[src/rtl/uart_rx_frame_if.sv]
// uart_rx_frame_if: bit-timer/consumer side signals of the UART RX frame assembler
interface uart_rx_frame_if #(
    parameter int DATA_BITS  = 8,
    parameter int FRAME_BITS = 11
);
    logic                  data_in;
    logic                  shift;
    logic                  clear;
    logic                  data_ready;
    logic [FRAME_BITS-1:0] frame_out;
    logic [DATA_BITS-1:0]  data_out;
    logic                  data_valid;
    logic                  parity_err;
    logic                  frame_err;
    logic                  overrun;
    logic                  busy;
    modport master (
        output data_in, shift, clear, data_ready,
        input  frame_out, data_out, data_valid, parity_err, frame_err, overrun, busy
    );
    modport slave (
        input  data_in, shift, clear, data_ready,
        output frame_out, data_out, data_valid, parity_err, frame_err, overrun, busy
    );
endinterface

[src/rtl/uart_rx_frame_shiftreg.sv]
// uart_rx_frame_shiftreg: UART RX frame assembler with start detect, parity/stop check and valid/ready holding register
module uart_rx_frame_shiftreg #(
    parameter int DATA_BITS  = 8,
    parameter int PARITY_EN  = 1,
    parameter int PARITY_ODD = 0,
    parameter int STOP_BITS  = 1
) (
    input logic            clk,
    input logic            reset,
    uart_rx_frame_if.slave bus
);
    localparam int FRAME_BITS = 1 + DATA_BITS + PARITY_EN + STOP_BITS;
    localparam int CW = $clog2(FRAME_BITS + 1);
    typedef enum logic [1:0] {IDLE, SHIFT, LOAD} state_t;
    state_t                state, state_nx;
    logic [CW-1:0]         cnt, cnt_nx;
    logic [FRAME_BITS-1:0] frame;
    logic [DATA_BITS-1:0]  data;
    logic                  valid, par_err, frm_err, ovr;
    logic                  take, load, last, par_bad;
    // outside a frame a 1 is line idle, so only a 0 is captured there
    assign take    = bus.shift & ~bus.clear & ((state == SHIFT) | ~bus.data_in);
    assign load    = state == LOAD;
    assign last    = cnt == CW'(FRAME_BITS - 1);
    assign par_bad = (^frame[DATA_BITS+1:1]) != 1'(PARITY_ODD);
    always_comb begin
        state_nx = state;
        cnt_nx   = cnt;
        if (bus.clear) begin
            state_nx = IDLE;
            cnt_nx   = '0;
        end else if (state == SHIFT) begin
            if (take) begin
                state_nx = last ? LOAD : SHIFT;
                cnt_nx   = last ? '0 : cnt + CW'(1);
            end
        end else begin
            state_nx = take ? SHIFT : IDLE;
            cnt_nx   = take ? CW'(1) : '0;
        end
    end
    always_ff @(posedge clk or posedge reset) begin
        if (reset) begin
            state   <= IDLE;
            cnt     <= '0;
            frame   <= '1;
            data    <= '0;
            valid   <= 1'b0;
            par_err <= 1'b0;
            frm_err <= 1'b0;
            ovr     <= 1'b0;
        end else begin
            state <= state_nx;
            cnt   <= cnt_nx;
            if (bus.clear)
                frame <= '1;
            else if (take)
                frame <= {bus.data_in, frame[FRAME_BITS-1:1]};
            // a full holding register only takes the new word if it is drained on the same edge
            if (load & (~valid | bus.data_ready)) begin
                data    <= frame[DATA_BITS:1];
                par_err <= (PARITY_EN != 0) & par_bad;
                frm_err <= ~&frame[FRAME_BITS-1 -: STOP_BITS];
                valid   <= 1'b1;
            end else if (valid & bus.data_ready) begin
                valid <= 1'b0;
            end
            ovr <= ~bus.clear & (ovr | (load & valid & ~bus.data_ready));
        end
    end
    assign bus.frame_out  = frame;
    assign bus.data_out   = data;
    assign bus.data_valid = valid;
    assign bus.parity_err = par_err;
    assign bus.frame_err  = frm_err;
    assign bus.overrun    = ovr;
    assign bus.busy       = state != IDLE;
endmodule

[src/flat_wrapper.sv]
// flat-port wrapper written by rule: the top's interface ports become plain ports
module uart_rx_frame_shiftreg_flat 
#(
    parameter int DATA_BITS  = 8,
    parameter int PARITY_EN  = 1,
    parameter int PARITY_ODD = 0,
    parameter int STOP_BITS  = 1
)
  (clk, reset, bus_data_in, bus_shift, bus_clear, bus_data_ready, bus_frame_out, bus_data_out, bus_data_valid, bus_parity_err, bus_frame_err, bus_overrun, bus_busy);
  uart_rx_frame_if #(.DATA_BITS(DATA_BITS), .FRAME_BITS(11)) bus_i ();
  input logic clk;
  input logic reset;
  input wire logic [$bits(bus_i.data_in)-1:0] bus_data_in;
  input wire logic [$bits(bus_i.shift)-1:0] bus_shift;
  input wire logic [$bits(bus_i.clear)-1:0] bus_clear;
  input wire logic [$bits(bus_i.data_ready)-1:0] bus_data_ready;
  output wire logic [$bits(bus_i.frame_out)-1:0] bus_frame_out;
  output wire logic [$bits(bus_i.data_out)-1:0] bus_data_out;
  output wire logic [$bits(bus_i.data_valid)-1:0] bus_data_valid;
  output wire logic [$bits(bus_i.parity_err)-1:0] bus_parity_err;
  output wire logic [$bits(bus_i.frame_err)-1:0] bus_frame_err;
  output wire logic [$bits(bus_i.overrun)-1:0] bus_overrun;
  output wire logic [$bits(bus_i.busy)-1:0] bus_busy;
  assign bus_i.data_in = bus_data_in;
  assign bus_i.shift = bus_shift;
  assign bus_i.clear = bus_clear;
  assign bus_i.data_ready = bus_data_ready;
  assign bus_frame_out = bus_i.frame_out;
  assign bus_data_out = bus_i.data_out;
  assign bus_data_valid = bus_i.data_valid;
  assign bus_parity_err = bus_i.parity_err;
  assign bus_frame_err = bus_i.frame_err;
  assign bus_overrun = bus_i.overrun;
  assign bus_busy = bus_i.busy;
  uart_rx_frame_shiftreg #(.DATA_BITS(DATA_BITS), .PARITY_EN(PARITY_EN), .PARITY_ODD(PARITY_ODD), .STOP_BITS(STOP_BITS)) u_core (.clk(clk), .reset(reset), .bus(bus_i));
endmodule
[config.mk]
export PLATFORM = ihp-sg13g2
export DESIGN_NAME = uart_rx_frame_shiftreg_flat
export DESIGN_NICKNAME = d
export VERILOG_FILES = /design/src/rtl/uart_rx_frame_if.sv /design/src/rtl/uart_rx_frame_shiftreg.sv /design/src/flat_wrapper.sv
export SDC_FILE = /design/constraint.sdc
export NUM_CORES = 1
export LEC_CHECK = 0
export BUFFER_PORTS_ARGS = -buffer_cell sg13g2_buf_2
export CELL_PAD_IN_SITES_DETAIL_PLACEMENT = 0
export CELL_PAD_IN_SITES_GLOBAL_PLACEMENT = 1
export CORE_UTILIZATION = 42
export DETAILED_ROUTE_END_ITERATION = 6
export PLACE_DENSITY_LB_ADDON = 0.1
export RECOVER_POWER = 100
export SLEW_MARGIN = 25
export SYNTH_ARGS = -nofsm -noshare
export SYNTH_HDL_FRONTEND = slang
export SYNTH_SLANG_ARGS = --single-unit
[constraint.sdc]
create_clock -name clk -period 1.15 [get_ports clk]
set_clock_uncertainty 0.2 [all_clocks]
set_input_delay 0.115 -clock clk [delete_from_list [all_inputs] [get_ports clk]]
set_output_delay 0.115 -clock clk [all_outputs]
set_load 0.005 [all_outputs]
==> impl_summary.log, run 1 <==
INFO  metric required_time_of_the_critical_path = 1.05 ns
INFO  metric ports = 30
INFO  metric syn_area = 0.002419 mm^2
INFO  metric post_drt_via_cell_ratio = 5.598
INFO  metric h-tree-depth = 3
INFO  metric finalSetupViolations = 0
INFO  metric synthToLayoutAreaGrowth = 22.13%
INFO  metric startpoint = bus_shift
INFO  metric status = completed
INFO  metric rsz0062_at_grt = yes
INFO  metric p_leak = between 150 and 200 nW
INFO  metric arrival_time_of_data_at_the_critical_path_endpoint = 1.00 ns
INFO  metric ratio_of_final_minimum_period_to_clock_period = 95.99%
INFO  metric layout.nets = 209
INFO  metric synth.net_count = 152
INFO  metric peakVddDrop = 13,100 uV
INFO  metric grt_use_total = 5.415%
INFO  metric hold_vio_cnt_final = 0
INFO  metric final.hold.worst_slack = ~0.023 ns
INFO  metric cts.sink_count = 29
INFO  metric multiInputGateArea = 881.8 um^2
INFO  metric cpLargestDelayFamily = buffers and inverters
INFO  metric fp.coreArea = around 0.0054 mm^2
INFO  metric ys_types = 19
INFO  metric r2r-start = u_core.bus.frame_out[3]$_DFFE_PP1P_
INFO  metric synth_top_area_share = about three fifths
INFO  metric power.density_cell_area = roughly 680 mW/mm^2
INFO  metric antenna_cells = 0
INFO  metric avgSynthCellArea = 16.57 um^2
INFO  metric grt_max_degree = 9
INFO  metric synthTopCellsByArea = dfrbpq_1, nand2_1, a21oi_1
INFO  metric layout_setup_ws = 0.04616 ns
INFO  metric chipWidth = 110.9 um
INFO  metric synth_warnings = 1
INFO  metric hp-start = bus_shift
INFO  metric cts_made_buffers = 9
INFO  metric via_count = 1,142
INFO  metric yosysMostFrequentCell = nand2_1
INFO  metric post_route_cells_drive_above_1_share = 9.804%
INFO  metric grt_antenna_before_repair = 0
INFO  metric setup.worst_path.end_class = flop
INFO  metric via_count_of_the_first_global_routing_pass = 1,175
INFO  metric dpl.hpwl = 3383 um
INFO  metric power.share.clock = a little over a quarter
INFO  metric cts-root-buf = buf_4
INFO  metric place_congestion = 0.4675
INFO  metric clock_edge_transition_at_the_registers_on_the_reported_setup_and_hold_paths = 0.04 ns
INFO  metric tap_cells = 0
INFO  metric critical-path-top-cell-by-count = nor2_1
INFO  metric start_kind = primary input
INFO  metric wl_per_cell = roughly 21 um
INFO  metric cpMaxStageDelayCell = dlygate4sd3_1
INFO  metric yosysTopAreaCell = dfrbpq_1
INFO  metric finish.cell_count_without_fillers = just over 200
INFO  metric crit_path_max_fanout = 4
INFO  metric sequential_share_of_the_synthesized_area = 58.74%
INFO  metric die_h = ~110 um
INFO  metric drc_errors = 0
INFO  metric timing.slew.headroom = 91.14%
INFO  metric path_buf_inv = 2
INFO  metric fill_cells = about 330
INFO  metric power.share.switching = 14.91%
INFO  metric drt-pass1-iter-count = 4
INFO  metric placed_cells_incl_taps = around 190
INFO  metric setup-tns-final = 0 ns
INFO  metric worst_skew_pair.late_latency = ~0.22 ns
INFO  metric min_path_type = in -> reg
INFO  metric power.net_switching = around 0.00030 W
INFO  metric fanout_violations = 0
INFO  metric timing_worst_setup_path_type = in -> reg
INFO  metric pre_cts_ws = ~0.044 ns
INFO  metric floorplan.die_area = 0.01230 mm^2
INFO  metric initial_core_util = between 40% and 50%
INFO  metric ys.flop_type = dfrbpq_1
INFO  metric overflow = 0
INFO  metric syn-instance-count = 146
INFO  metric ff_latch_area = about 0.0014 mm^2
INFO  metric period_needed = 1.104 ns
INFO  metric power.share.sequential = between 60% and 70%
INFO  metric slew_viol_final = 0
INFO  metric combinationalPowerShare = 4.0%
INFO  metric cts.path.max_buffers = 2
INFO  metric cap_viol_max_count = 0
INFO  metric cts_post_setup_buffers_inserted = 0
INFO  metric ys_top_cells_by_count = nand2_1, dfrbpq_1, a21oi_1
INFO  metric wire_length_of_the_first_global_routing_pass = 7113 um
INFO  metric antenna_violating_nets_post_route = 0
INFO  metric port_buffers = 29
INFO  metric cts_tree = built
INFO  metric yosys_register_bits = 29
INFO  metric crit_path_max_incr_delay = ~0.38 ns
INFO  metric fp-row-count = 19
INFO  metric dr.first_iter.drc_count = 35
INFO  metric detail_route.wirelength = 4330 um
INFO  metric path_cells = buf_1 > dlygate4sd3_1 > nand2_1 > nor3_1 > nor2_1 > a21oi_1 > nor2_1
INFO  metric internal_power = 0.001697 W
INFO  metric worstMarginPinSlew = 0.2222 ns
INFO  metric fmaxAchievable = around 910 MHz
final timing paths:
check	cells past startpoint	to	slack (ns)
setup / recovery	7	u_core.state[0]$_DFFE_PP0P_	0.05
hold / removal	5	u_core.bus.frame_out[9]$_DFFE_PP1P_	0.02
setup reg to reg	5	u_core.bus.parity_err$_DFFE_PP0P_	0.06
hold reg to reg	2	u_core.bus.data_out[6]$_DFFE_PP0P_	0.08
max in group asynchronous	4	u_core.bus.data_out[4]$_DFFE_PP0P_	0.28
min in group asynchronous	2	u_core.cnt[2]$_DFFE_PP0P_	0.03
per-layer routing:
layer,GRT usage (%),vias to the layer above,routed length (um)
Metal5,0,-,0
Metal4,0,0,122
Metal3,8.509,21,1952
Metal2,13.82,515,2255
Metal1,-,606,-
cell families (layout without fill, tap and decap cells):
family / after synthesis / in the layout / share of synthesized area [%]
DFF: 29 / 29 / 58.74
buffers and inverters: 19 / 77 / 4.801
and+or+nand+nor: 57 / 57 / 18.68
AOI/OAI and AO/OA: 32 / 32 / 12.38
xor gates and xnor gates: 9 / 9 / 5.401
cell type report:
class | count | share of cell area, %
clock buffers | 9 | 4.423
multi-input cells | 98 | 29.85
clock inverters | 3 | 0.5528
repair buffers | 50 | 14.25
flip-flops and latches | 29 | 48.16
inverters | 15 | 2.764
worst register-to-register path: stages, from the launching register on:
cell      delay [ns]
dfrbpq_1        0.23
xnor2_1         0.12
xnor2_1         0.12
xnor2_1         0.12
xnor2_1         0.09
o21ai_1         0.09
registers in the layout, summed over array words and instances, names as in the netlist:
signal	count
u_core.bus.data_out	8
u_core.bus.data_valid	1
u_core.bus.frame_err	1
u_core.bus.frame_out	11
u_core.bus.overrun	1
u_core.bus.parity_err	1
u_core.cnt	4
u_core.state	2
power by group through the flow:
stage / clock [W] / sequential, W / combinational [W]
after floorplan: 0 / 0.00139 / 0.0000400
after global placement: 0 / 0.00139 / 0.0000764
after detailed placement: 0 / 0.00139 / 0.0000770
after CTS: 0.000551 / 0.00138 / 0.0000858
after global routing: 0.000599 / 0.00138 / 0.0000898
final: 0.000537 / 0.00138 / 0.0000796
cell usage in the layout (no fill, tap or decap):
cell / instances
xnor2_1: 8
nor2_1: 8
buf_2: 8
nand2_1: 32
buf_4: 9
o21ai_1: 12
nand2b_2: 1
nor3_1: 4
nand2b_1: 3
dfrbpq_1: 28
dfrbpq_2: 1
a21oi_2: 1
xor2_1: 1
buf_1: 37
inv_1: 18
nor2b_1: 5
dlygate4sd3_1: 4
nand3_1: 1
or2_1: 2
nand4_1: 1
a21o_1: 1
dlygate4sd2_1: 1
a21oi_1: 18
per-stage QoR:
stage | util [%] | area [um^2] | power (W)
floorplan | - | 2419 | 0.001432
global placement | 51.49 | 2787 | 0.001469
detailed placement | 51.49 | 2787 | 0.001470
CTS | 55.72 | 3016 | 0.002014
global route | 54.58 | 2954 | 0.002066
finish | 54.58 | 2954 | 0.001994
timing repair:
item,CTS,global route
hold endpoints to repair,10,0
resized for setup,0,3
hold buffers,5,0
endpoints found under the setup margin,0,4
(Power assumes the default switching activity.)
==> run 2, diff against run 1 <==
--- a/config.mk
+++ b/config.mk
@@ -5,11 +5,13 @@
 export SDC_FILE = /design/constraint.sdc
 export NUM_CORES = 1
 export LEC_CHECK = 0
+export ABC_AREA = 1
 export BUFFER_PORTS_ARGS = -buffer_cell sg13g2_buf_2
 export CELL_PAD_IN_SITES_DETAIL_PLACEMENT = 0
 export CELL_PAD_IN_SITES_GLOBAL_PLACEMENT = 1
 export CORE_UTILIZATION = 42
 export DETAILED_ROUTE_END_ITERATION = 6
+export HOLD_SLACK_MARGIN = 0.15
 export PLACE_DENSITY_LB_ADDON = 0.1
 export RECOVER_POWER = 100
 export SLEW_MARGIN = 25
==> run 2 against run 1 <==
The run now ends with hold timing unresolved. Fmax shrank 0.30%. Critical path depth shrank 1. Utilization grew 5.5 points. Register-to-register slack is essentially flat. Combinational power grew 8.0%. Sequential power is essentially flat. Global-route usage grew 0.17 points. Power grew 0.46%. Highest routed layer unchanged.
==> impl_summary.log, run 2 <==
INFO  metric antenna_cells = 0 (unchanged)
INFO  metric layout_common_cells = buf_1, dfrbpq_1, nand2_1 (was buf_1, nand2_1, dfrbpq_1)
INFO  metric start_kind = primary input (unchanged)
INFO  metric synthTopCellsByArea = dfrbpq_1, o21ai_1, nand2_1 (was dfrbpq_1, nand2_1, a21oi_1)
INFO  metric drc_errors = 0 (unchanged)
INFO  metric rsz0062_at_grt = no (was yes)
INFO  metric min_path_type = in -> reg (unchanged)
INFO  metric antenna_violating_nets_post_route = 0 (unchanged)
INFO  metric ports = 30 (unchanged)
INFO  metric timing_worst_setup_path_type = in -> reg (unchanged)
INFO  metric syn_area = 0.002419 mm^2 (unchanged)
INFO  metric peakVddDrop = 10,450 uV (was 13,100 uV)
INFO  metric rr_worst_depth = 4 (was 5)
INFO  metric yosysTopAreaCell = dfrbpq_1 (unchanged)
INFO  metric required_time_of_the_critical_path = 1.03 ns (was 1.05 ns)
INFO  metric internal_power = 0.001706 W (was 0.001697 W)
INFO  metric yosysMostFrequentCell = dfrbpq_1 (was nand2_1)
INFO  metric sequential_share_of_the_synthesized_area = 58.74% (about the same)
INFO  metric post_drt_via_cell_ratio = 5.234 (was 5.598)
INFO  metric floorplan.die_area = 0.01230 mm^2 (unchanged)
INFO  metric fp-row-count = 19 (unchanged)
INFO  metric cts-root-buf = buf_4 (unchanged)
INFO  metric setup-tns-final = 0 ns (unchanged)
INFO  metric largest_reg_flops = 11 (unchanged)
INFO  metric cts_tree = built (unchanged)
INFO  metric layout.nets = 227 (was 209)
INFO  metric synthToLayoutAreaGrowth = 34.43% (was 22.13%)
INFO  metric setup.worst_path.end_class = flop (unchanged)
INFO  metric cts_made_buffers = 9 (unchanged)
INFO  metric via_count = 1,162 (was 1,142)
INFO  metric overflow = 0 (unchanged)
INFO  metric fill_cells = 323 (was 326)
INFO  metric fmaxAchievable = 903.2 MHz (was 905.9 MHz)
INFO  metric combinationalPowerShare = 4.3% (was 4.0%)
INFO  metric die_h = 110.9 um (unchanged)
INFO  metric crit_path_max_fanout = 8 (was 4)
INFO  metric cap_viol_max_count = 0 (unchanged)
INFO  metric port_buffers = 29 (unchanged)
INFO  metric crit_path_max_incr_delay = 0.34 ns (was 0.38 ns)
INFO  metric power.share.switching = 14.85% (was 14.91%)
INFO  metric p_leak = 148.2 nW (was 162.1 nW)
INFO  metric initial_core_util = 44.69% (unchanged)
INFO  metric wire_length_of_the_first_global_routing_pass = 7315 um (was 7113 um)
INFO  metric slew_viol_final = 0 (unchanged)
INFO  metric power.share.sequential = 69.0% (was 69.1%)
INFO  metric fanout_violations = 0 (unchanged)
INFO  metric synth_top_area_share = 58.74% (about the same)
INFO  metric power.density_cell_area = 616.1 mW/mm^2 (was 675.1 mW/mm^2)
INFO  metric power.share.clock = 26.7% (was 26.9%)
INFO  metric dr.first_iter.drc_count = 50 (was 35)
INFO  metric ys.flop_type = dfrbpq_1 (unchanged)
INFO  metric synth_warnings = 1 (unchanged)
INFO  metric finalSetupViolations = 0 (unchanged)
INFO  metric tap_cells = 0 (unchanged)
INFO  metric cpLargestDelayFamily = buffers and inverters (unchanged)
INFO  metric path_depth = 6 (was 7)
INFO  metric timing.slew.headroom = 92.76% (was 91.14%)
INFO  metric syn-instance-count = 145 (was 146)
INFO  metric fp.coreArea = 0.005412 mm^2 (unchanged)
INFO  metric post_route_cells_drive_above_1_share = 15.77% (was 9.804%)
INFO  metric via_count_of_the_first_global_routing_pass = 1,219 (was 1,175)
INFO  metric failed_checks = hold timing
INFO  metric cpMaxStageDelayCell = dlygate4sd3_1 (unchanged)
INFO  metric chipWidth = 110.9 um (unchanged)
INFO  metric period_needed = 1.107 ns (was 1.104 ns)
INFO  metric synth.net_count = 151 (was 152)
INFO  metric drt-pass1-iter-count = 4 (unchanged)
INFO  metric grt_antenna_before_repair = 0 (unchanged)
INFO  metric clock_edge_transition_at_the_registers_on_the_reported_setup_and_hold_paths = 0.03 ns (was 0.04 ns)
INFO  metric avgSynthCellArea = 16.68 um^2 (was 16.57 um^2)
INFO  metric ys_types = 24 (was 19)
INFO  metric hold_vio_cnt_final = 4 (was 0)
INFO  metric power.net_switching = 0.0002975 W (was 0.0002972 W)
INFO  metric layout.cells.most_common = buf_1 (unchanged)
INFO  metric yosys_register_bits = 29 (unchanged)
INFO  metric cts.path.max_buffers = 2 (unchanged)
INFO  metric worst_skew_pair.late_latency = 0.21 ns (was 0.22 ns)
INFO  metric grt_use_total = 5.583% (was 5.415%)
INFO  metric status = finished, violations left (was completed)
INFO  metric final.hold.worst_slack = -0.1011 ns (was 0.02270 ns)
INFO  metric grt_max_degree = 9 (unchanged)
INFO  metric depth_of_the_worst_hold_timing_path = 3 (was 5)
INFO  metric h-tree-depth = 3 (unchanged)
INFO  metric ratio_of_final_minimum_period_to_clock_period = 96.27% (was 95.99%)
INFO  metric path_buf_inv = 3 (was 2)
INFO  metric ys_top_cells_by_count = dfrbpq_1, nand2_1, o21ai_1 (was nand2_1, dfrbpq_1, a21oi_1)
INFO  metric place_congestion = 0.4636 (was 0.4675)
INFO  metric cts.sink_count = 29 (unchanged)
INFO  metric dpl.hpwl = 3324 um (was 3383 um)
INFO  metric path_cells = dlygate4sd3_1 > buf_1 > a21oi_2 > nand2b_2 > buf_4 > o21ai_1 (was buf_1 > dlygate4sd3_1 > nand2_1 > nor3_1 > nor2_1 > a21oi_1 > nor2_1)
INFO  metric arrival_time_of_data_at_the_critical_path_endpoint = 0.98 ns (was 1.00 ns)
INFO  metric wl_per_cell = 20.40 um (was 21.23 um)
INFO  metric worstMarginPinSlew = 0.1816 ns (was 0.2222 ns)
INFO  metric detail_route.wirelength = 4528 um (was 4330 um)
run 2: cell count changes after synthesis, moves of 3 or more:
| cell | change |
|---|---|
| nor2_1 | -3 |
| xnor2_1 | -4 |
| inv_2 | +4 |
| a21oi_1 | -14 |
| o21ai_1 | +8 |
| nand3_1 | +13 |
| nor2b_1 | -3 |
| nand2_1 | -8 |
run 2: tightest hold or removal path, cell delays in order:
cell and delay, ns:
buf_2 0.08, nand2_1 0.05, nor2_1 0.03
run 2: metrics by stage:
step	instance area [um^2]	cells	util, %	setup slack (ns)	power, W
2_1_floorplan	2419	145	-	0.1266	0.001442
3_3_place_gp	2785	185	51.46	0.08669	0.001476
3_5_place_dp	2785	185	51.46	0.05102	0.001478
4_1_cts	3259	217	60.21	0.01411	0.002014
5_1_grt	3251	222	60.07	0.002248	0.002075
6_report	3251	222	60.07	0.04284	0.002003
run 2: layout make-up:
cell class | count | area [um^2] | area share [%]
clock buffer | 9 | 130.6 | 4.018
timing repair buffer | 70 | 722.1 | 22.21
clock inverter | 3 | 16.33 | 0.5022
multi-input combinational | 90 | 832.8 | 25.61
inverter | 21 | 128.8 | 3.962
sequential | 29 | 1421 | 43.69
run 2: power groups by stage:
stage / sequential, W / combinational (W) / clock [W]
after floorplan: 0.00140 / 0.0000470 / 0
after global placement: 0.00140 / 0.0000790 / 0
after detailed placement: 0.00140 / 0.0000805 / 0
after CTS: 0.00138 / 0.0000857 / 0.000546
after global routing: 0.00138 / 0.0000969 / 0.000597
final: 0.00138 / 0.0000860 / 0.000535
run 2: repair_timing:
action,4_1_cts,5_1_grt
hold buffers,20,1
gates resized for setup,0,7
setup buffers,0,5
hold endpoints to repair,31,20
endpoints found under the setup margin,0,12
run 2: path summary, 6_finish.rpt:
kind | slack [ns] | to | start
hold reg to reg | 0.09 | u_core.bus.overrun$_DFF_PP0_ | u_core.bus.overrun$_DFF_PP0_
setup reg to reg | 0.05 | u_core.bus.data_valid$_DFFE_PP0P_ | u_core.bus.data_valid$_DFFE_PP0P_
min in group asynchronous | 0.42 | u_core.bus.frame_out[9]$_DFFE_PP1P_ | reset
hold / removal | -0.10 | u_core.state[1]$_DFFE_PP0P_ | bus_shift
setup / recovery | 0.04 | u_core.bus.frame_out[6]$_DFFE_PP1P_ | bus_data_in
max in group asynchronous | 0.12 | u_core.cnt[0]$_DFFE_PP0P_ | reset
run 2: layer usage:
metal / track usage [%] / wire, um / up-vias
Metal1: - / - / 647
Metal2: 13.82 / 2353 / 500
Metal4: 0 / 51 / 0
Metal5: 0 / 0 / -
Metal3: 9.096 / 2122 / 15
run 2: cell families (layout without fill, tap and decap cells):
logic type             count (synthesis)  count (layout)  share of synthesized area (%)
AO/OA/AOI/OAI                         25              25                          9.451
AND/OR/NAND/NOR                       60              60                          21.53
buffers and inverters                 26             103                          7.277
flip-flops                            29              29                          58.74
XOR/XNOR                               5               5                          3.001
==> run 3, diff against run 2 <==
--- a/config.mk
+++ b/config.mk
@@ -9,7 +9,7 @@
 export BUFFER_PORTS_ARGS = -buffer_cell sg13g2_buf_2
 export CELL_PAD_IN_SITES_DETAIL_PLACEMENT = 0
 export CELL_PAD_IN_SITES_GLOBAL_PLACEMENT = 1
-export CORE_UTILIZATION = 42
+export CORE_UTILIZATION = 40
 export DETAILED_ROUTE_END_ITERATION = 6
 export HOLD_SLACK_MARGIN = 0.15
 export PLACE_DENSITY_LB_ADDON = 0.1
==> run 3 against run 2 <==
The flow still finishes with violations (hold timing). Setup slack worse by 0.0049 ns. Critical path type is now reg -> reg. Clock power is 0.9% higher. Via count is 2.8% higher. First-iteration DRC count is 56% higher. Critical endpoint is now u_core.bus.overrun$_DFF_PP0_.
==> impl_summary.log, run 3 (same netlist as run 2, synthesis figures left out) <==
INFO  metric power.density_cell_area = 614.2 mW/mm^2 (was 616.1 mW/mm^2)
INFO  metric initial_core_util = 41.40% (was 44.69%)
INFO  metric cpMaxStageDelayCell = dlygate4sd3_1 (unchanged)
INFO  metric layout.nets = 224 (was 227)
INFO  metric hp-start = bus_shift (unchanged)
INFO  metric cpLargestDelayFamily = buffers and inverters (unchanged)
INFO  metric h-tree-depth = 3 (unchanged)
INFO  metric post_route_cells_drive_above_1_share = 16.44% (was 15.77%)
INFO  metric setup-tns-final = 0 ns (unchanged)
INFO  metric period_needed = 1.112 ns (was 1.107 ns)
INFO  metric grt_use_total = 5.532% (was 5.583%)
INFO  metric largest_reg_flops = 11 (unchanged)
INFO  metric p_leak = 173.5 nW (was 148.2 nW)
INFO  metric place_congestion = 0.4689 (was 0.4636)
INFO  metric fp.coreArea = 0.005842 mm^2 (was 0.005412 mm^2)
INFO  metric arrival_time_of_data_at_the_critical_path_endpoint = 1.01 ns (was 0.98 ns)
INFO  metric fmaxAchievable = 899.2 MHz (was 903.2 MHz)
INFO  metric dr.first_iter.drc_count = 78 (was 50)
INFO  metric cap_viol_max_count = 0 (unchanged)
INFO  metric start_kind = flop (was primary input)
INFO  metric via_count = 1,195 (was 1,162)
INFO  metric grt_antenna_before_repair = 0 (unchanged)
INFO  metric layout.cells.most_common = buf_1 (unchanged)
INFO  metric floorplan.die_area = 0.01271 mm^2 (was 0.01230 mm^2)
INFO  metric worstMarginPinSlew = 0.2262 ns (was 0.1816 ns)
INFO  metric timing.reg2reg.setup_slack = 0.04 ns (was 0.05 ns)
INFO  metric post_drt_via_cell_ratio = 5.457 (was 5.234)
INFO  metric rsz0062_at_grt = no (unchanged)
INFO  metric port_buffers = 29 (unchanged)
INFO  metric worst_skew_pair.late_latency = 0.21 ns (about the same)
INFO  metric final.hold.worst_slack = -0.1041 ns (was -0.1011 ns)
INFO  metric cts_tree = built (unchanged)
INFO  metric antenna_cells = 0 (unchanged)
INFO  metric wl_per_cell = 21.41 um (was 20.40 um)
INFO  metric wire_length_of_the_first_global_routing_pass = 7588 um (was 7315 um)
INFO  metric layout_common_cells = buf_1, dfrbpq_1, nand2_1 (unchanged)
INFO  metric path_buf_inv = 2 (was 3)
INFO  metric cp-endpoint = u_core.bus.overrun$_DFF_PP0_ (was u_core.bus.frame_out[6]$_DFFE_PP1P_)
INFO  metric crit_path_max_fanout = 3 (was 8)
INFO  metric cts.sink_count = 29 (unchanged)
INFO  metric fp-row-count = 20 (was 19)
INFO  metric finalSetupViolations = 0 (unchanged)
INFO  metric ports = 30 (unchanged)
INFO  metric status = finished, violations left (unchanged)
INFO  metric placedInstanceArea = 0.002752 mm^2 (was 0.002785 mm^2)
INFO  metric timing.slew.headroom = 90.98% (was 92.76%)
INFO  metric required_time_of_the_critical_path = 1.04 ns (was 1.03 ns)
INFO  metric hold_vio_cnt_final = 5 (was 4)
INFO  metric r2r-start = u_core.state[1]$_DFFE_PP0P_ (was u_core.bus.data_valid$_DFFE_PP0P_)
INFO  metric failed_checks = hold timing (unchanged)
INFO  metric fanout_violations = 0 (unchanged)
INFO  metric chipWidth = 112.8 um (was 110.9 um)
INFO  metric crit_path_max_incr_delay = 0.37 ns (was 0.34 ns)
INFO  metric path_depth = 5 (was 6)
INFO  metric timing_worst_setup_path_type = reg -> reg (was in -> reg)
INFO  metric drc_errors = 0 (unchanged)
INFO  metric ratio_of_final_minimum_period_to_clock_period = 96.70% (was 96.27%)
INFO  metric clock_edge_transition_at_the_registers_on_the_reported_setup_and_hold_paths = 0.04 ns (was 0.03 ns)
INFO  metric peakVddDrop = 3117 uV (was 10,450 uV)
INFO  metric grt_max_degree = 9 (unchanged)
INFO  metric startpoint = u_core.state[1]$_DFFE_PP0P_ (was bus_data_in)
INFO  metric tap_cells = 0 (unchanged)
INFO  metric slew_viol_final = 0 (unchanged)
INFO  metric worst_r2r_endpoint = u_core.bus.overrun$_DFF_PP0_ (was u_core.bus.data_valid$_DFFE_PP0P_)
INFO  metric overflow = 0 (unchanged)
INFO  metric die_h = 112.8 um (was 110.9 um)
INFO  metric via_count_of_the_first_global_routing_pass = 1,231 (was 1,219)
INFO  metric dpl.hpwl = 3472 um (was 3324 um)
INFO  metric cts_made_buffers = 9 (unchanged)
INFO  metric drt-pass1-iter-count = 4 (unchanged)
INFO  metric path_cells = inv_4 > nor2_2 > nand2b_1 > a21oi_1 > dlygate4sd3_1 (was dlygate4sd3_1 > buf_1 > a21oi_2 > nand2b_2 > buf_4 > o21ai_1)
INFO  metric setup.worst_path.end_class = flop (unchanged)
INFO  metric synthToLayoutAreaGrowth = 35.56% (was 34.43%)
INFO  metric detail_route.wirelength = 4688 um (was 4528 um)
INFO  metric min_path_type = in -> reg (unchanged)
INFO  metric cts-root-buf = buf_4 (unchanged)
INFO  metric antenna_violating_nets_post_route = 0 (unchanged)
INFO  metric final_area = 0.003279 mm^2 (was 0.003251 mm^2)
INFO  metric rr_worst_depth = 5 (was 4)
INFO  metric cts.path.max_buffers = 2 (unchanged)
-- run 3: layer usage --
metal,vias to the layer above,wire length (um),track usage [%]
Metal3,10,1997,8.489
Metal4,0,33,0
Metal2,540,2656,14.36
Metal1,645,-,-
Metal5,-,0,0
-- run 3: worst min path at each step --
stage	to	slack, ns	cells past startpoint
6_report	u_core.state[1]$_DFFE_PP0P_	-0.10	3
5_1_grt	u_core.state[1]$_DFFE_PP0P_	-0.11	3
4_1_cts	u_core.state[1]$_DFFE_PP0P_	-0.11	3
3_5_place_dp	u_core.bus.overrun$_DFF_PP0_	0.06	2
3_3_place_gp	u_core.bus.overrun$_DFF_PP0_	0.06	2
2_1_floorplan	u_core.bus.overrun$_DFF_PP0_	-0.03	1
-- run 3: area by class of cell --
cell class	count	area, um^2
Sequential cell	29	1421
Inverter	21	125.2
Multi-Input combinational cell	90	845.5
Fill cell	353	2564
Clock inverter	3	16.33
Clock buffer	9	130.6
Timing Repair Buffer	67	740.3
-- run 3: power by group --
| part | internal [W] | switching, W |
|---|---|---|
| Sequential | 0.00138 | 0.00000610 |
| Combinational | 0.0000407 | 0.0000509 |
| Clock | 0.000293 | 0.000246 |
| Total | 0.00171 | 0.000303 |
-- run 3: through the flow --
stage / util [%] / total power (W) / std cells / worst slack [ns]
2_1_floorplan: - / 0.001442 / 145 / 0.1266
3_3_place_gp: 47.11 / 0.001475 / 183 / 0.08755
3_5_place_dp: 47.11 / 0.001476 / 183 / 0.05293
4_1_cts: 54.66 / 0.002022 / 213 / 0.02318
5_1_grt: 56.12 / 0.002090 / 219 / 0.004615
6_report: 56.12 / 0.002014 / 219 / 0.03796
-- run 3: worst min-delay path: stages --
cell	delay, ns
buf_2	0.08
nand2_1	0.05
nor2_1	0.03
-- run 3: timing repair --
item,in CTS,in global routing
resized for setup,0,8
hold endpoints to repair,34,17
hold buffers,18,4
setup buffers,0,2
setup endpoints to repair,0,15
